### config.mk
export PLATFORM = ihp-sg13g2
export DESIGN_NAME = instruction_fetch
export DESIGN_NICKNAME = d
export VERILOG_FILES = /design/src/rtl/instruction_fetch.sv
export SDC_FILE = /design/constraint.sdc
export NUM_CORES = 1
export LEC_CHECK = 0
export CAP_MARGIN = 20
export CORE_UTILIZATION = 50
export DETAILED_ROUTE_END_ITERATION = 10
export DONT_BUFFER_PORTS = 1
export GPL_ROUTABILITY_DRIVEN = 0
export HOLD_SLACK_MARGIN = 0.08
export PLACE_DENSITY = 0.68
export SLEW_MARGIN = 25
export SYNTH_ARGS = -nofsm -noshare
export SYNTH_HDL_FRONTEND = slang
export SYNTH_SLANG_ARGS = --single-unit
### constraint.sdc
create_clock -name clock -period 3.9 [get_ports clock]
set_input_delay 0.585 -clock clock [delete_from_list [all_inputs] [get_ports clock]]
set_output_delay 0.585 -clock clock [all_outputs]
set_load 0.1 [all_outputs]
### src/rtl/instruction_fetch.sv
// instruction_fetch: MIPS/DLX fetch stage owning the PC, plus the IF/ID pipeline register.
//   clock, reset (async, active-high)
//   stall                      - freeze PC, IF/ID, fetch_count and state
//   branch_sel/branch_address  - taken branch from decode
//   jump_sel/jump_address      - jump from decode (wins over branch)
//   imem_addr -> imem_data     - combinational instruction memory
//   instruc, current_PC        - IF/ID instruction and fetch PC + 1
//   if_valid                   - IF/ID holds a real instruction
//   halted                     - HALT opcode fetched, fetch stopped until reset
//   fetch_count                - valid instructions delivered to IF/ID
module instruction_fetch #(
    parameter int              PC_SIZE  = 31,
    parameter logic [PC_SIZE:0] RESET_PC = '0,
    parameter logic [31:0]     NOP      = 32'h0000_0000,
    parameter logic [5:0]      HALT_OP  = 6'b111111
) (
    input  logic               clock,
    input  logic               reset,
    input  logic               stall,
    input  logic               branch_sel,
    input  logic [PC_SIZE:0]   branch_address,
    input  logic               jump_sel,
    input  logic [PC_SIZE:0]   jump_address,
    output logic [PC_SIZE:0]   imem_addr,
    input  logic [31:0]        imem_data,
    output logic [31:0]        instruc,
    output logic [PC_SIZE:0]   current_PC,
    output logic               if_valid,
    output logic               halted,
    output logic [31:0]        fetch_count
);
    typedef enum logic {RUN, HALT} state_t;
    state_t           state;
    logic [PC_SIZE:0] pc;
    logic [PC_SIZE:0] pc_inc;
    logic [PC_SIZE:0] target;
    logic             redirect;
    logic             is_halt;
    assign pc_inc    = pc + 1'b1;
    assign target    = jump_sel ? jump_address : branch_address;
    assign redirect  = !stall && (jump_sel || branch_sel);
    assign is_halt   = imem_data[31:26] == HALT_OP;
    assign imem_addr = pc;
    always_ff @(posedge clock or posedge reset) begin
        if (reset) begin
            state       <= RUN;
            pc          <= RESET_PC;
            instruc     <= NOP;
            current_PC  <= '0;
            if_valid    <= 1'b0;
            halted      <= 1'b0;
            fetch_count <= '0;
        end else if (!stall) begin
            if (state == HALT) begin
                instruc  <= NOP;
                if_valid <= 1'b0;
            end else if (redirect) begin
                // Squash the word fetched this cycle; a HALT word here is wrong-path and ignored.
                pc       <= target;
                instruc  <= NOP;
                if_valid <= 1'b0;
            end else begin
                instruc     <= imem_data;
                current_PC  <= pc_inc;
                if_valid    <= 1'b1;
                fetch_count <= fetch_count + 1'b1;
                if (is_halt) begin
                    state  <= HALT;
                    halted <= 1'b1;
                end else begin
                    pc <= pc_inc;
                end
            end
        end
    end
endmodule

* Word level (Yosys, flattened, before mapping)
Cells that the tools add are included.
Cells by class: add/subtract/negate cells 2, eq/ne operators 2, mux-type cells 10, bitwise logic cells 3, reductions and logical operators 6
Operator list (number):
- 2-to-1 mux 32 bit | 5
- adder 32 x 1 -> 32 bit, second input constant | 2
- == test 6 bit, second input constant | 1
- AND reduction 3 bit | 2
- 2-to-1 mux 1 bit | 5
- AND reduction 4 bit | 1
- inverter 1 bit | 3
- inequality test 2 bit, second input constant | 1
- logical AND 1 bit | 1
- logical NOT 1 bit | 1
- logical OR 1 bit | 1
Word-level totals: register bits 131, input bits 101, word-level logic and storage cells 30

* Depth between registers and ports, before layout
word-level depth 4, mapped depth 9, depth with buffers taken out 5

* Least setup slack after synthesis
Ideal clock, no wire load.
path type input-to-reg, start point input port stall, end point register fetch_count[26], arrival 1.709 ns, data required time 3.763 ns, slack 2.055 ns, stages on the path 8, path buffers 3, path through buf_4 or4_1 buf_1 nor4_2 nand4_1 buf_4 nor4_1 xor2_1
On the way: word-level cells in the longest chain between the ends 4
RTL lines:
- start: declaration | RTL line 19 | input logic stall,
- logical NOT 1 bit
- logical AND 1 bit | RTL line 41 | assign redirect = !stall && (jump_sel || branch_sel);
- inverter 1 bit (no line)
- AND reduction 3 bit (no line) *
- end signal: assignment | RTL line 66 | fetch_count <= fetch_count + 1'b1;
- end: declaration | RTL line 30 | output logic [31:0] fetch_count
Mark *: on every way between the ends. The rest lies on a longest branch, timed or not. A chain may end at the register's enable or synchronous reset.

* Worst setup path after layout
start point register pc[5] (netlist: imem_addr[5]), end point register current_PC[19]
On the way: word-level cells in the longest chain between the ends 1
RTL lines:
- start: declaration | RTL line 34 | logic [PC_SIZE:0] pc;
- start signal: assignment | RTL line 59 | pc <= target;
- start signal: assignment | RTL line 71 | pc <= pc_inc;
- adder 32 x 1 -> 32 bit | RTL line 39 | assign pc_inc = pc + 1'b1;
- end signal: assignment | RTL line 64 | current_PC <= pc_inc;
- end: declaration | RTL line 27 | output logic [PC_SIZE:0] current_PC,
Every way passes these cells.

==> results.sh <==
export IMPL_number_of_register_bits_inferred_by_synthesis=131
export IMPL_grt_util_all_layers=0.09685
export IMPL_starting_density=0.5166
export IMPL_postRouteAntennaNets=0
export IMPL_cts_root_to_sink_buffers=3
export IMPL_aggregate_global_routing_overflow=0
export IMPL_dpl_cell_area_mm2=0.01207
export IMPL_cts_tree="built"
export IMPL_portbufs=0
export IMPL_area_delta_synth_final_pct=12.21
export IMPL_timing_setup_critical_path_class="reg2reg"
export IMPL_final_area_mm2=0.01359
export IMPL_core_region_area_mm2=0.02344
export IMPL_cts_resized_gates=0
export IMPL_clock_root_buffer="buf_8"
export IMPL_synth_seq_area_share=0.5300
export IMPL_multi_input_area_mm2=0.004824
export IMPL_tns_ns=0
export IMPL_grt_start_max_net_pins=47
export IMPL_timing_hold_worst_start="state"
export IMPL_p_per_area_mw_per_mm2=360.4
export IMPL_first_pass_detailed_route_iteration_total=4
export IMPL_x_dimension_of_the_die_um=190.6
export IMPL_min_delay_path_class="reg2reg"
export IMPL_timing_max_cap_violations=0
export IMPL_cp_arrival_ns=2.70
export IMPL_yosysUniqueCellTypes=31
export IMPL_floorplan_die_area_mm2=0.03634
export IMPL_relSlewSlack=0.7652
export IMPL_wire_per_inst_um=34.35
export IMPL_final_nets=869
export IMPL_post_route_cells_drive_above_1_share=0.07542
export IMPL_status="complete, but fails checks"
export IMPL_post_place_worst_slack_ns=1.449
export IMPL_yosysWarnings=1
export IMPL_detailedPlacementHpwl_um=20630
export IMPL_min_period_over_period=0.6331
export IMPL_final_hold_violation_count=0
export IMPL_final_max_slew_viol_count=0
export IMPL_top_level_pins=231
export IMPL_setup_repair_after_global_routing_missed_its_margin="false"
export IMPL_finalSetupViolCount=0
export IMPL_post_drt_via_cell_ratio=6.899
export IMPL_post_layout_nonfiller_instances=769
export IMPL_tap_cell_count=0
export IMPL_drc=0
export IMPL_core_util_final=0.5796
export IMPL_avgSynthCellArea_um2=16.96
export IMPL_synth_top_area_frac=0.5300
export IMPL_crit_path_max_fanout=7
export IMPL_synthTopCellsByArea="dfrbpq_1, o21ai_1, xnor2_1, a22oi_1, nand2_1"
export IMPL_post_cts_repair_setup_buffers=0
export IMPL_r2r_start="imem_addr[5]"
export IMPL_diode_count=0
export IMPL_placementRows=40
export IMPL_leakagePower_nw=706.1
export IMPL_crit_path_end_kind="register"
export IMPL_finalClockSkew_ns=0.01441
export IMPL_worst_margin_pin_slew_ns=0.5888
export IMPL_final_setup_worst_slack_ns=1.431
export IMPL_net_count_after_synthesis=815
export IMPL_synthesized_netlist_cell_count=714
export IMPL_tritoncts_num_buffers=49
export IMPL_placed_cells_incl_taps=717
export IMPL_worst_ir_drop_vdd_mv=3.382
export IMPL_first_global_vias=5344
export IMPL_violated_checks="max-fanout violations"
export IMPL_routed_via_count=5305
export IMPL_crit_path_start="imem_addr[5]"
export IMPL_die_height_um=190.6
export IMPL_cts_hold_repair_buffers=0
export IMPL_synth_top_cell_by_area="dfrbpq_1"
export IMPL_syn_area_mm2=0.01211
export IMPL_area_sequential_mm2=0.006418
export IMPL_wl_um=26420
export IMPL_dr_first_iter_drc_count=369
export IMPL_grt_pass1_wl_um=39810
export IMPL_number_of_fill_cells_in_the_layout=1220
export IMPL_numClockSinks=131
export IMPL_initial_antenna_violation_count=0
export IMPL_clock_latency_ns=0.37
export IMPL_period_needed_ns=2.469
export IMPL_startpoint_type_of_the_worst_setup_path="register"
export IMPL_htree_num_levels=5
export IMPL_report_power_total_mw=4.898
export IMPL_holdWs_ns=0.3260
export IMPL_worst_setup_hold_path_clk_slew_ns=0.02
export IMPL_required_ns=4.13
export IMPL_max_freq_ghz=0.4050
export IMPL_drv_fanout=1
==> cells by family (layout without fill, tap and decap cells) <==
| kind of cell | after synthesis | after routing | synth area share |
|---|---|---|---|
| DFF | 131 | 131 | 0.5300 |
| buffers and inverters | 128 | 183 | 0.07163 |
| xor gates and xnor gates | 63 | 63 | 0.07553 |
| and+or+nand+nor | 211 | 211 | 0.1603 |
| AOI/OAI and AO/OA | 166 | 166 | 0.1400 |
| muxes | 15 | 15 | 0.02248 |
==> critical path, stage by stage (launching register included) <==
cell	delay (ns)
dfrbpq_1	0.51
nand4_1	0.53
nor4_1	0.51
buf_1	0.25
nand4_1	0.27
xnor2_1	0.17
o21ai_1	0.10
==> registers in the layout, indices dropped and copies added, names as in the netlist <==
signal	cells
current_PC	32
fetch_count	32
halted	1
if_valid	1
imem_addr	32
instruc	32
state	1
==> report_power, final <==
part / internal (mW) / switching [mW] / total [mW]
Sequential: 2.05 / 0.815 / 2.87
Clock: 1.22 / 0.485 / 1.70
Combinational: 0.133 / 0.195 / 0.328
Total: 3.40 / 1.49 / 4.90
==> layout make-up <==
| cell class | instances | share of cell area |
|---|---|---|
| sequential | 131 | 0.4723 |
| clock buffer | 49 | 0.1107 |
| clock inverter | 3 | 0.001202 |
| multi-input combinational | 455 | 0.3551 |
| timing repair buffer | 62 | 0.03312 |
| inverter | 69 | 0.02764 |
==> final timing paths <==
kind / end / slack [ns] / cells after the start
setup / recovery: current_PC[19] / 1.43 / 6
hold / removal: state / 0.33 / 1
setup reg to reg: current_PC[19] / 1.43 / 6
hold reg to reg: state / 0.33 / 1
max in group asynchronous: instruc[8] / 2.50 / 5
min in group asynchronous: current_PC[4] / 0.46 / 1
==> synthesized netlist by cell type <==
master / n
or3_1: 1
inv_1: 69
a21o_1: 14
xor2_1: 16
or2_1: 5
o21ai_1: 82
buf_8: 2
nand3b_1: 1
nor2b_1: 5
a221oi_1: 9
dfrbpq_1: 131
nand2b_1: 16
nand4_1: 17
nor4_2: 4
and4_1: 4
nor3_2: 5
nor4_1: 14
or4_1: 2
a21oi_1: 11
nand3_1: 20
xnor2_1: 47
nand2_1: 68
buf_2: 5
nor2_1: 22
a22oi_1: 50
and2_1: 7
nor3_1: 18
and3_1: 2
buf_4: 3
buf_1: 49
mux2_1: 15
==> cells in the final DEF, fill, tap and decap left out, types with 15 or more instances in the layout <==
cell type    n
nand2b_1    16
a22oi_1     50
xor2_1      16
nor2_1      22
mux2_1      15
xnor2_1     47
nand4_1     17
buf_16      16
nand3_1     20
nor3_1      18
inv_1       72
buf_8       33
dfrbpq_1   131
nand2_1     68
o21ai_1     82
buf_1       62
==> layer usage <==
| layer | global-route usage | vias to the layer above | wire (um) |
|---|---|---|---|
| Metal5 | 0 | - | 6 |
| Metal4 | 0 | 2 | 396 |
| Metal3 | 0.1521 | 99 | 11920 |
| Metal2 | 0.2451 | 2535 | 14090 |
| Metal1 | - | 2669 | - |
Power figures use the tool's default switching activity.
